$ cat src/rtl/game_pkg.sv
// Shared game-level definitions: arbiter state encoding, health width and
// player bit indices used on hit_ack, hit_blocked and ko.
package game_pkg;

  localparam int HEALTH_W = 3;

  localparam int P1 = 0;
  localparam int P2 = 1;

  typedef enum logic [1:0] {
    S_ARB_IDLE   = 2'd0,
    S_ARB_ACTIVE = 2'd1,
    S_ARB_KO     = 2'd2
  } arb_state_t;

endpackage

$ cat src/rtl/stun_timer.sv
// Per-player hit-stun counter: loads on a hit, counts down once per frame,
// and reports active while nonzero.
module stun_timer #(
  parameter int STUN_FRAMES = 30,
  parameter int W           = $clog2(STUN_FRAMES + 1)
) (
  input  logic         clk,
  input  logic         reset,
  input  logic         load,
  input  logic [W-1:0] load_value,
  output logic         active
);

  logic [W-1:0] count;

  // NOTE: clocked state is always written with <= so every register samples
  // pre-edge values, independent of the order the blocks are evaluated in.
  always_ff @(posedge clk or posedge reset) begin
    if (reset) begin
      count <= '0;
    end else if (load) begin
      count <= load_value;
    end else if (count != '0) begin
      count <= count - W'(1);
    end
  end

  assign active = (count != '0);

endmodule

$ cat src/rtl/hit_arbiter.sv
// Health owner and per-frame hit arbiter for both players (trade, block, stun).
// Build option: define HIT_ARBITER_CHIP_DAMAGE_EN for 1-point chip damage on blocked hits.
module hit_arbiter
  import game_pkg::*;
#(
  parameter int MAX_HEALTH   = 5,
  parameter int DAMAGE       = 1,
  parameter int STUN_FRAMES  = 30,
  parameter int BLOCK_FRAMES = 10
) (
  input  logic                clk,
  input  logic                reset,
  input  logic                fight_active,
  input  logic                p1_hit_req,
  input  logic                p2_hit_req,
  input  logic                p1_block,
  input  logic                p2_block,
  output logic [HEALTH_W-1:0] p1_health,
  output logic [HEALTH_W-1:0] p2_health,
  output logic                p1_stunned,
  output logic                p2_stunned,
  output logic [1:0]          hit_ack,
  output logic [1:0]          hit_blocked,
  output logic [1:0]          ko
);

  localparam int STUN_W = $clog2(STUN_FRAMES + 1);
  localparam logic [HEALTH_W-1:0] MAX_H      = HEALTH_W'(MAX_HEALTH);
  localparam logic [HEALTH_W-1:0] DMG_H      = HEALTH_W'(DAMAGE);
  localparam logic [STUN_W-1:0]   STUN_LOAD  = STUN_W'(STUN_FRAMES);
  localparam logic [STUN_W-1:0]   BLOCK_LOAD = STUN_W'(BLOCK_FRAMES);

  arb_state_t state, state_next;
  logic       start_round;
  logic       hits_live;
  logic       p1_accept, p2_accept;

  function automatic logic [HEALTH_W-1:0] hit_health(input logic [HEALTH_W-1:0] h,
                                                     input logic blocked);
    if (!blocked) return (h > DMG_H) ? h - DMG_H : '0;
`ifdef HIT_ARBITER_CHIP_DAMAGE_EN
    return (h > HEALTH_W'(1)) ? h - HEALTH_W'(1) : h;
`else
    return h;
`endif
  endfunction

  always_ff @(posedge clk or posedge reset) begin
    if (reset) state <= S_ARB_IDLE;
    else       state <= state_next;
  end

  // NOTE: every always_comb output gets a default first, so no path through
  // the case statement leaves a signal unassigned and infers a latch.
  always_comb begin
    state_next  = state;
    start_round = 1'b0;
    hits_live   = 1'b0;
    case (state)
      S_ARB_IDLE: begin
        if (fight_active) begin
          state_next  = S_ARB_ACTIVE;
          start_round = 1'b1;
        end
      end
      S_ARB_ACTIVE: begin
        if (!fight_active) begin
          state_next = S_ARB_IDLE;
        end else begin
          hits_live = 1'b1;
          if (ko != 2'b00) state_next = S_ARB_KO;
        end
      end
      S_ARB_KO: begin
        if (!fight_active) state_next = S_ARB_IDLE;
      end
      default: state_next = S_ARB_IDLE;
    endcase
  end

  // A player's hit lands only when the defender was not stunned before this edge.
  assign p1_accept = hits_live & p1_hit_req & ~p2_stunned;
  assign p2_accept = hits_live & p2_hit_req & ~p1_stunned;

  always_ff @(posedge clk or posedge reset) begin
    if (reset) begin
      p1_health   <= MAX_H;
      p2_health   <= MAX_H;
      hit_ack     <= 2'b00;
      hit_blocked <= 2'b00;
    end else begin
      hit_ack[P1]     <= p1_accept;
      hit_ack[P2]     <= p2_accept;
      hit_blocked[P1] <= p1_accept & p2_block;
      hit_blocked[P2] <= p2_accept & p1_block;
      if (start_round) begin
        p1_health <= MAX_H;
        p2_health <= MAX_H;
      end else begin
        if (p1_accept) p2_health <= hit_health(p2_health, p2_block);
        if (p2_accept) p1_health <= hit_health(p1_health, p1_block);
      end
    end
  end

  // Each timer guards its own player; it is loaded by the opponent's hit.
  stun_timer #(.STUN_FRAMES(STUN_FRAMES), .W(STUN_W)) u_p1_stun (
    .clk        (clk),
    .reset      (reset),
    .load       (start_round | p2_accept),
    .load_value (start_round ? '0 : (p1_block ? BLOCK_LOAD : STUN_LOAD)),
    .active     (p1_stunned)
  );

  stun_timer #(.STUN_FRAMES(STUN_FRAMES), .W(STUN_W)) u_p2_stun (
    .clk        (clk),
    .reset      (reset),
    .load       (start_round | p1_accept),
    .load_value (start_round ? '0 : (p2_block ? BLOCK_LOAD : STUN_LOAD)),
    .active     (p2_stunned)
  );

  assign ko[P1] = (p1_health == '0);
  assign ko[P2] = (p2_health == '0);

endmodule

$ cat config.mk
export PLATFORM = asap7
export DESIGN_NAME = hit_arbiter
export DESIGN_NICKNAME = d
export VERILOG_FILES = /design/src/rtl/game_pkg.sv /design/src/rtl/stun_timer.sv /design/src/rtl/hit_arbiter.sv
export SDC_FILE = /design/constraint.sdc
export NUM_CORES = 1
export LEC_CHECK = 0
export ABC_CLOCK_PERIOD_IN_PS = 311
export BUFFER_PORTS_ARGS = -buffer_cell BUFx2_ASAP7_75t_R
export CAP_MARGIN = 20
export CORE_AREA = 1 1 8.4 8.6
export CORNER = TC
export CTS_CLUSTER_SIZE = 25
export DETAILED_ROUTE_END_ITERATION = 10
export DIE_AREA = 0 0 9.4 9.6
export PLACE_DENSITY_LB_ADDON = 0.25
export SETUP_SLACK_MARGIN = 30.0
export SYNTH_ARGS = -nofsm -noshare
export SYNTH_HDL_FRONTEND = slang
export SYNTH_SLANG_ARGS = --single-unit
export TNS_END_PERCENT = 20
$ cat constraint.sdc
# times in ps, capacitances in fF
create_clock -name clk -period 311 [get_ports clk]
set_input_delay 62.2 -clock clk [delete_from_list [all_inputs] [get_ports clk]]
set_output_delay 62.2 -clock clk [all_outputs]
set_load 5 [all_outputs]
==> results of run 1 <==
area by class of cell:
type / instances / area, um2 / area share
Sequential cell: 22 / 8.34 / 0.383
Multi-Input combinational cell: 66 / 7.28 / 0.334
Timing Repair Buffer: 31 / 2.42 / 0.111
Tap cell: 54 / 1.57 / 0.0722
Tie cell: 22 / 0.962 / 0.0441
Inverter: 19 / 0.831 / 0.0381
Clock buffer: 4 / 0.394 / 0.0181
critical path: stages (launching register included):
cell and delay (ps):
DFFASRHQNx1 77, AND5x2 47, INVx1 14, BUFx2 30
cells in the final DEF (no fill, tap or decap), drive strengths merged:
| cell | netlist | final |
|---|---|---|
| AO32 | 3 | 3 |
| AND5 | 3 | 3 |
| AO21 | 5 | 5 |
| NAND2 | 6 | 6 |
| OA21 | 3 | 3 |
| NAND3 | 3 | 3 |
| AND4 | 4 | 4 |
| OR2 | 3 | 3 |
| BUF | 3 | 35 |
| OR3 | 5 | 5 |
| INV | 19 | 19 |
| TIEHI | 1 | 22 |
| XNOR2 | 2 | 2 |
| OA22 | 1 | 1 |
| OAI21 | 3 | 3 |
| AND3 | 13 | 13 |
| XOR2 | 2 | 2 |
| AO33 | 1 | 1 |
| DFFASRHQN | 22 | 22 |
| OA211 | 1 | 1 |
| NOR2 | 3 | 3 |
| AOI21 | 1 | 1 |
| AND2 | 4 | 4 |
per-layer routing:
metal | vias to the layer above | track usage | share of wire
M5 | 0 | 0.0219 | 0.056
M4 | 18 | 0.0128 | 0.063
M7 | - | 0 | 0
M6 | 0 | 0 | 0
M3 | 66 | 0.0907 | 0.50
M1 | 460 | - | -
M2 | 650 | 0.0949 | 0.38
metrics by stage:
step | instances | setup WS, ps
5_1_grt | 218 | 27.9
4_1_cts | 214 | 24.7
6_report | 218 | 33.2
2_1_floorplan | 132 | 72.4
3_5_place_dp | 204 | 63.2
3_3_place_gp | 204 | 65.5
state kept, by name (all words and copies together), names as in the netlist:
register         cells
hit_ack              2
hit_blocked          2
state                2
p2_health            3
u_p1_stun.count      5
p1_health            3
u_p2_stun.count      5
power by group through the flow:
stage / clock network (uW) / registers, uW / logic (uW)
global placement: 0 / 115 / 124
floorplan: 0 / 113 / 109
detailed placement: 0 / 117 / 124
CTS: 46.5 / 106 / 154
finish: 45.3 / 104 / 162
global route: 48.4 / 105 / 168
kinds of logic (layout without fill, tap and decap cells):
group | Yosys count | count (layout) | synth area share
buf+inv | 22 | 54 | 0.0676
xor+xnor | 4 | 4 | 0.0386
simple gates | 44 | 44 | 0.269
compound gates | 18 | 18 | 0.120
other cells | 1 | 22 | 0.00263
flops | 22 | 22 | 0.502
final timing paths:
path,start,endpoint,depth (start not counted)
min in group asynchronous,reset,u_p2_stun.count[1]$_DFFE_PP0P_,2
max reg2reg,u_p2_stun.count[4]$_DFFE_PP0P_,p2_health[0]$_DFFE_PP1P_,5
min reg2reg,u_p1_stun.count[4]$_DFFE_PP0P_,u_p1_stun.count[4]$_DFFE_PP0P_,2
max in group asynchronous,reset,u_p1_stun.count[0]$_DFFE_PP0P_,3
min,p2_block,hit_blocked[0]$_DFF_PP0_,2
max,u_p1_stun.count[2]$_DFFE_PP0P_,p1_stunned,3
repair_timing:
action	CTS	global route
hold buffers	0	0
cloned	0	0
gates resized for setup	1	0
endpoints found under the setup margin	2	2
pin swaps	1	0
setup buffers	6	4
==> results.cfg, run 1 <==
[outcome]
status = finished, final reports clean

[placement]
gp_congestion = 0.532
place_hpwl_um = 238
dpl_cell_area_um2 = 20.4
io_buffers = 20

[yosys]
syn_inst = 111
yosys_most_used_dff = DFFASRHQNx1
yosysUniqueCellTypes = 28
ys_top_cells_by_area = DFFASRHQNx1, AND3x1, INVx1
synth_top_area_share = 0.502
syn-cell-area_um2 = 16.6
ys_warn_count = 1
synth_area_per_cell_um2 = 0.150
async_flop_share = 1.00
synth.most_common_cell = DFFASRHQNx1
synth-seq-cells = 22
seq_area_frac_synth = 0.502
synth_common_cells = DFFASRHQNx1, INVx1, AND3x1
yosys.area.top_type = DFFASRHQNx1

[die]
die_area_um2 = 90.2
initial_core_util = 0.310
die_w_um = 9.40
row_count = 27
core_um2 = 53.5
die_h_um = 9.60
io_pins = 21

[pwr]
p_per_area_nw_per_um2 = 14300
ir_drop_v = 0.00228
pwr-share-clk = 0.145
p_sw_uw = 115
internal_power_uw = 196
p_leak_uw = 0.0151
seq_power_share = 0.334
p_comb_frac = 0.521
power_uw = 312
p_sw_frac = 0.370

[sta]
fin_crit_ps = 278
tightestPinTransition_ps = 125
max_slew_margin = 0.610
fin_worst_skew_ps = 4.20
finalSetupTns_ps = 0
setup_viol = 0
whs_ps = 24.4
fin_crit_sh = 0.893
drv_slew = 0
hold_viol_final = 0
clock.fmax_mhz = 3600
rsz0062_at_grt = true

[layout]
design_area_um2 = 21.8
area_growth_pct = 31.3
fin_util = 0.407
num-fill-cells = 270
antenna_cells = 0
nNetsFinal = 172
drive_gt1_frac = 0.354

[cts]
clk_pin_slew_ps = 37
cts_sinks = 22
cts_tree = done
cts_htree_levels = 1
clock_latency_ps = 47
root_buffer = BUFx2
cts_buffers = 3
cts.path.max_buffers = 2

[global_routing]
grt_pass1_vias = 1138
grt_max_degree = 13
grt_usage = 0.0451
grt_pass1_wl_um = 510
overflow = 0

[worst_setup_path]
cp.required_ps = 249
crit_arrival_ps = 216
path_max_fanout = 4
worst-r2r-setup-slack_ps = 72
cp-start-kind = flop
endpoint_kind = output pin
critical_path_class = flop to output pin

[job]
maxCapViolCount = 0

[drt]
drt-m2-wl_um = 120
drc = 0
wl_m3_um = 160
wl_per_cell_um = 1.47
firstDrtPassIters = 2
route.m4.wl_um = 20
final_antenna_net_count = 0
first_iter_violations = 19
avgViaCountPerCell = 5.48
via_count = 1194
wl_um = 320

[min_path]
hp-class = primary input to flop
No activity file was read; power rests on OpenSTA's default activity.
==> run 2, diff against run 1 <==
--- a/config.mk
+++ b/config.mk
@@ -5,14 +5,15 @@
 export SDC_FILE = /design/constraint.sdc
 export NUM_CORES = 1
 export LEC_CHECK = 0
+export ABC_AREA = 1
 export ABC_CLOCK_PERIOD_IN_PS = 311
 export BUFFER_PORTS_ARGS = -buffer_cell BUFx2_ASAP7_75t_R
 export CAP_MARGIN = 20
-export CORE_AREA = 1 1 8.4 8.6
+export CORE_AREA = 1 1 8.9 9.1
 export CORNER = TC
 export CTS_CLUSTER_SIZE = 25
 export DETAILED_ROUTE_END_ITERATION = 10
-export DIE_AREA = 0 0 9.4 9.6
+export DIE_AREA = 0 0 9.9 10.1
 export PLACE_DENSITY_LB_ADDON = 0.25
 export SETUP_SLACK_MARGIN = 30.0
 export SYNTH_ARGS = -nofsm -noshare
==> run 2 against run 1 <==
Against the previous run: total power rose by 30%; setup slack gained 1.1 ps; cell count is 12% higher; design area up 13%; combinational power up 48%; area after synthesis up 15%; routed wire length rose by 3.8%; count of clock-buffer cells in the layout stayed put; clock power is 4% higher; critical endpoint unchanged; largest power group unchanged.
==> results.cfg, run 2 <==
[worst_setup_path]
reg2regPathDepth = 5
worst-r2r-setup-slack_ps = 61
cp_cell_sequence = NAND2x1 -> NOR2x2 -> NAND2x2 -> BUFx4f
cp.required_ps = 249
crit_path_start = u_p1_stun.count[3]$_DFFE_PP0P_
reg2reg_from = state[1]$_DFFE_PP0P_
worstReg2RegEnd = p1_health[0]$_DFFE_PP1P_
path_max_fanout = 2
endpoint_kind = output pin
crit_arrival_ps = 215
critical_path_class = flop to output pin
slowest_delay_ps = 73
slowest_stage = DFFASRHQNx1
endpoint = p1_stunned
cp-start-kind = flop

[yosys]
seq_area_frac_synth = 0.438
syn_inst = 131
syn-cell-area_um2 = 19.1
synth-seq-cells = 22
synth_area_per_cell_um2 = 0.145
synth-compound-area-share = 0.158
ys_warn_count = 1
yosys_most_used_dff = DFFASRHQNx1
synth_common_cells = INVx1, DFFASRHQNx1, AOI21x1
async_flop_share = 1.00
synth-adder-area-share = 0
ys_top_cells_by_area = DFFASRHQNx1, AOI21x1, OAI21x1
yosys.area.top_type = DFFASRHQNx1
synthSimpleGateAreaFrac = 0.325
yosysUniqueCellTypes = 22
synth_top_area_share = 0.438
synth_xor_area_frac = 0.0168
synth.most_common_cell = INVx1
synth_comb_area_leader = simple AND/OR/NAND/NOR gates

[job]
maxCapViolCount = 0

[layout]
reg_top3 = u_p1_stun.count (5), u_p2_stun.count (5)
area_growth_pct = 28.8
layout_common_cells = INVx1, DFFASRHQNx1, TIEHIx1
multiInputGateArea_um2 = 9.54
final_common_cell = INVx1
antenna_cells = 0
nNetsFinal = 195
drive_gt1_frac = 0.332
num-fill-cells = 332
regArea_um2 = 8.34
fin_util = 0.400

[drt]
route.m4.wl_um = 9
firstDrtPassIters = 3
drc = 0
via_count = 1245
wl_um = 332
wl_m3_um = 177
first_iter_violations = 24
drt-m2-wl_um = 131
final_antenna_net_count = 0
avgViaCountPerCell = 5.08
wl_per_cell_um = 1.36
top_layer = M5

[die]
io_pins = 21
row_count = 29
die_w_um = 9.90
die_h_um = 10.1
initial_core_util = 0.311
die_area_um2 = 100
core_um2 = 61.3

[sta]
max_slew_margin = 0.562
rsz0062_at_grt = true
drv_slew = 0
tightestPinTransition_ps = 140
finalSetupTns_ps = 0
setup_viol = 0
fin_crit_sh = 0.890
clock.fmax_mhz = 3610
fin_worst_skew_ps = 4.83
fin_crit_ps = 277
hold_viol_final = 0

[placement]
gp_congestion = 0.504
place_hpwl_um = 262
io_buffers = 20

[global_routing]
grt_max_degree = 15
grt_pass1_wl_um = 542
overflow = 0
grt_usage = 0.0425
grt_pass1_vias = 1206

[cts]
clk_pin_slew_ps = 40
root_buffer = BUFx2
cts_tree = done
cts_buffers = 3
cts_sinks = 22
clock_latency_ps = 49
cts_hold_buffers = 0
cts_htree_levels = 1
cts.path.max_buffers = 2

[min_path]
worstHoldPathCells = 2
hp-class = primary input to flop

[pwr]
p_leak_uw = 0.0169
p_per_area_nw_per_um2 = 16500
ir_drop_v = 0.00254

[outcome]
status = finished, final reports clean
[run 2: what timing repair did]
action,CTS,global route
setup buffers,7,4
resized for setup,2,1
endpoints found under the setup margin,3,4
pin swaps,6,1
endpoints found under the hold margin,0,0
[run 2: area by class of cell]
| class | count | share of cell area |
|---|---|---|
| multi-input cells | 83 | 0.388 |
| clock buffers | 4 | 0.0160 |
| flip-flops and latches | 22 | 0.340 |
| inverters | 24 | 0.0433 |
| well taps | 58 | 0.0689 |
| tie cells | 22 | 0.0392 |
| repair buffers | 32 | 0.105 |
[run 2: per-stage QoR]
step                hold WS [ps]  worst slack (ps)  area (um2)  cells  power, uW
detailed placement          60.5              60.3        23.1    230        333
finish                      24.5              34.2        24.6    245        406
global placement            60.2              65.0        23.1    230        331
floorplan                   58.7              77.4        20.0    152        306
CTS                         23.8              28.4        24.2    241        402
global route                22.1              24.1        24.6    245        423
[run 2: cell families after synthesis]
kind of cell,after synthesis
AOI/OAI and AO/OA,27
xor gates and xnor gates,2
buffers and inverters,25
DFF,22
other,1
and+or+nand+nor,54
[run 2: how the worst min path moves through the flow]
stage                             start                        to  slack [ps]
2_1_floorplan  p1_health[1]$_DFFE_PP0P_  p1_health[1]$_DFFE_PP0P_          59
3_3_place_gp   p1_health[1]$_DFFE_PP0P_  p1_health[1]$_DFFE_PP0P_          60
3_5_place_dp   p1_health[1]$_DFFE_PP0P_  p1_health[1]$_DFFE_PP0P_          60
4_1_cts                        p2_block  hit_blocked[0]$_DFF_PP0_          24
5_1_grt                        p2_block  hit_blocked[0]$_DFF_PP0_          22
6_report                       p2_block  hit_blocked[0]$_DFF_PP0_          25
[run 2: critical path: cells and delay by family (launching register included)]
family,cells,cell delay (ps)
AND/OR/NAND/NOR,3,68
flip-flops,1,73
buffers and inverters,1,24
[run 2: where the power goes]
part	switching (uW)	internal, uW	total (uW)
Combinational	137	102	239
Sequential	23.6	97.1	121
Clock	26.2	20.8	46.9
[run 2: routing by layer]
metal	track usage	up-vias
M7	0	-
M5	0.0198	0
M3	0.0922	42
M4	0.00487	16
M6	0	0
M1	-	501
M2	0.0895	686
==> run 3, diff against run 2 <==
--- a/config.mk
+++ b/config.mk
@@ -9,14 +9,17 @@
 export ABC_CLOCK_PERIOD_IN_PS = 311
 export BUFFER_PORTS_ARGS = -buffer_cell BUFx2_ASAP7_75t_R
 export CAP_MARGIN = 20
-export CORE_AREA = 1 1 8.9 9.1
+export CORE_AREA = 1 1 9.2 9.4
 export CORNER = TC
 export CTS_CLUSTER_SIZE = 25
 export DETAILED_ROUTE_END_ITERATION = 10
-export DIE_AREA = 0 0 9.9 10.1
+export DIE_AREA = 0 0 10.2 10.4
+export MAX_ROUTING_LAYER = M5
 export PLACE_DENSITY_LB_ADDON = 0.25
 export SETUP_SLACK_MARGIN = 30.0
 export SYNTH_ARGS = -nofsm -noshare
 export SYNTH_HDL_FRONTEND = slang
+export SYNTH_HIERARCHICAL = 1
+export SYNTH_MINIMUM_KEEP_SIZE = 0
 export SYNTH_SLANG_ARGS = --single-unit
 export TNS_END_PERCENT = 20
==> run 3 against run 2 <==
Against the previous run: synthesized cell count is 11% higher; critical path depth is 1 higher; total power is 5.0% higher; maximum frequency is 0.72% lower; sequential cell count stayed put; non-clock buffer count is 4 higher; critical path type unchanged; largest cell class unchanged.
==> results.cfg, run 3 <==
[outcome]
status = finished, final reports clean

[yosys]
synth.most_common_cell = DFFASRHQNx1
ys_warn_count = 34
seq_area_frac_synth = 0.405
syn_inst = 145
yosys_most_used_dff = DFFASRHQNx1
syn-cell-area_um2 = 20.6
ys_top_cells_by_area = DFFASRHQNx1, OAI21x1, NAND2x2
yosys.area.top_type = DFFASRHQNx1
yosysUniqueCellTypes = 22
synth-seq-cells = 22
async_flop_share = 1.00
synth_common_cells = DFFASRHQNx1, INVx1, OAI21x1
synth_area_per_cell_um2 = 0.142
synth_top_area_share = 0.405

[layout]
antenna_cells = 0
multiInputGateArea_um2 = 10.9
regArea_um2 = 8.34
layout_common_cells = DFFASRHQNx1, TIEHIx1, BUFx2
area_growth_pct = 29.3
reg_top3 = u_p1_stun/count (5), u_p2_stun/count (5)
drive_gt1_frac = 0.451
nNetsFinal = 213
num-fill-cells = 349

[worst_setup_path]
critical_path_class = flop to output pin
path_max_fanout = 2
cp-start-kind = flop
crit_arrival_ps = 217
endpoint_kind = output pin
cp.required_ps = 249
reg2reg_from = u_p1_stun/count[2]$_DFFE_PP0P_
crit_path_start = u_p1_stun/count[2]$_DFFE_PP0P_

[placement]
place_hpwl_um = 256
gp_congestion = 0.537
io_buffers = 20

[cts]
root_buffer = BUFx2
clock_latency_ps = 47
cts_sinks = 22
cts_hold_buffers = 0
cts_htree_levels = 1
cts_tree = done
cts_buffers = 3
cts.path.max_buffers = 2
clk_pin_slew_ps = 36

[sta]
whs_ps = 16.5
drv_slew = 0
max_slew_margin = 0.629
tightestPinTransition_ps = 119
hold_viol_final = 0
finalSetupTns_ps = 0
rsz0062_at_grt = true
fin_crit_sh = 0.896
fin_worst_skew_ps = 3.60
setup_viol = 0
fin_crit_ps = 279
clock.fmax_mhz = 3590

[global_routing]
grt_usage = 0.0531
grt_pass1_vias = 1278
grt_max_degree = 13
overflow = 0
grt_pass1_wl_um = 552

[die]
die_h_um = 10.4
row_count = 30
io_pins = 21
die_w_um = 10.2
core_um2 = 66.0
initial_core_util = 0.311
die_area_um2 = 106

[drt]
first_iter_violations = 13
via_count = 1270
wl_per_cell_um = 1.22
wl_um = 321
firstDrtPassIters = 2
final_antenna_net_count = 0
drc = 0
avgViaCountPerCell = 4.81

[pwr]
p_leak_uw = 0.0210
ir_drop_v = 0.00284
p_per_area_nw_per_um2 = 16000

[min_path]
hp-class = primary input to asynchronous set/reset pin

[job]
maxCapViolCount = 0
==> run 3: kinds of logic (layout without fill, tap and decap cells) <==
group	Yosys count	after routing	share of synthesized area
flip-flops	22	22	0.405
other	4	24	0.00850
XOR/XNOR	1	1	0.00780
buffers and inverters	25	64	0.0581
AO/OA/AOI/OAI	31	31	0.164
AND/OR/NAND/NOR	62	62	0.356
==> run 3: layout make-up <==
type,instances,area share
tap,60,0.0658
timing repair buffer,36,0.114
tie,24,0.0395
multi-input combinational,94,0.412
sequential,22,0.313
inverter,25,0.0477
clock buffer,3,0.00822
==> run 3: report_power, final <==
part | total [uW] | switching, uW | internal [uW]
registers | 133 | 27.2 | 106
logic | 259 | 136 | 122
clock network | 34.5 | 24.3 | 10.1
==> run 3: what timing repair did <==
action                                 4_1_cts  5_1_grt
setup endpoints to repair                    7        6
gates resized for setup                      6        1
pin swaps                                    1        3
setup buffers                               10        3
endpoints found under the hold margin        0        0
==> run 3: critical path: stages (launching register included) <==
cell	delay, ps
DFFASRHQNx1	76
NAND2x2	24
NOR2x2	14
NAND2x2	16
BUFx6f	20
BUFx6f	17
==> run 3: through the flow <==
| stage | cells | cell area [um2] | power (uW) | setup WS [ps] | utilization |
|---|---|---|---|---|---|
| 6_report | 264 | 26.6 | 426 | 32.3 | 0.403 |
| 5_1_grt | 264 | 26.6 | 446 | 23.3 | 0.403 |
| 4_1_cts | 261 | 26.3 | 423 | 26.4 | 0.398 |
| 3_5_place_dp | 248 | 25.1 | 359 | 27.2 | 0.380 |
| 3_3_place_gp | 248 | 25.1 | 360 | 27.0 | 0.380 |
| 2_1_floorplan | 165 | 21.6 | 334 | 16.8 | - |
==> run 3: path summary, 6_finish.rpt <==
| path | endpoint | slack, ps | depth (start not counted) |
|---|---|---|---|
| max in group asynchronous | p2_health[0]$_DFFE_PP1P_ | 213 | 2 |
| max | p1_stunned | 32 | 5 |
| min | u_p2_stun/count[3]$_DFFE_PP0P_ | 16 | 2 |
| max reg2reg | u_p1_stun/count[3]$_DFFE_PP0P_ | 34 | 10 |
| min in group clk | hit_blocked[0]$_DFF_PP0_ | 28 | 2 |
| min reg2reg | p1_health[2]$_DFFE_PP1P_ | 77 | 3 |
==> run 3: layer usage <==
layer / up-vias / routed length [um] / GRT usage
M7: - / 0 / -
M6: 0 / 0 / -
M5: 0 / 11 / 0.0141
M4: 16 / 10 / 0.00943
M3: 34 / 151 / 0.0780
M2: 682 / 147 / 0.0982
M1: 538 / - / -
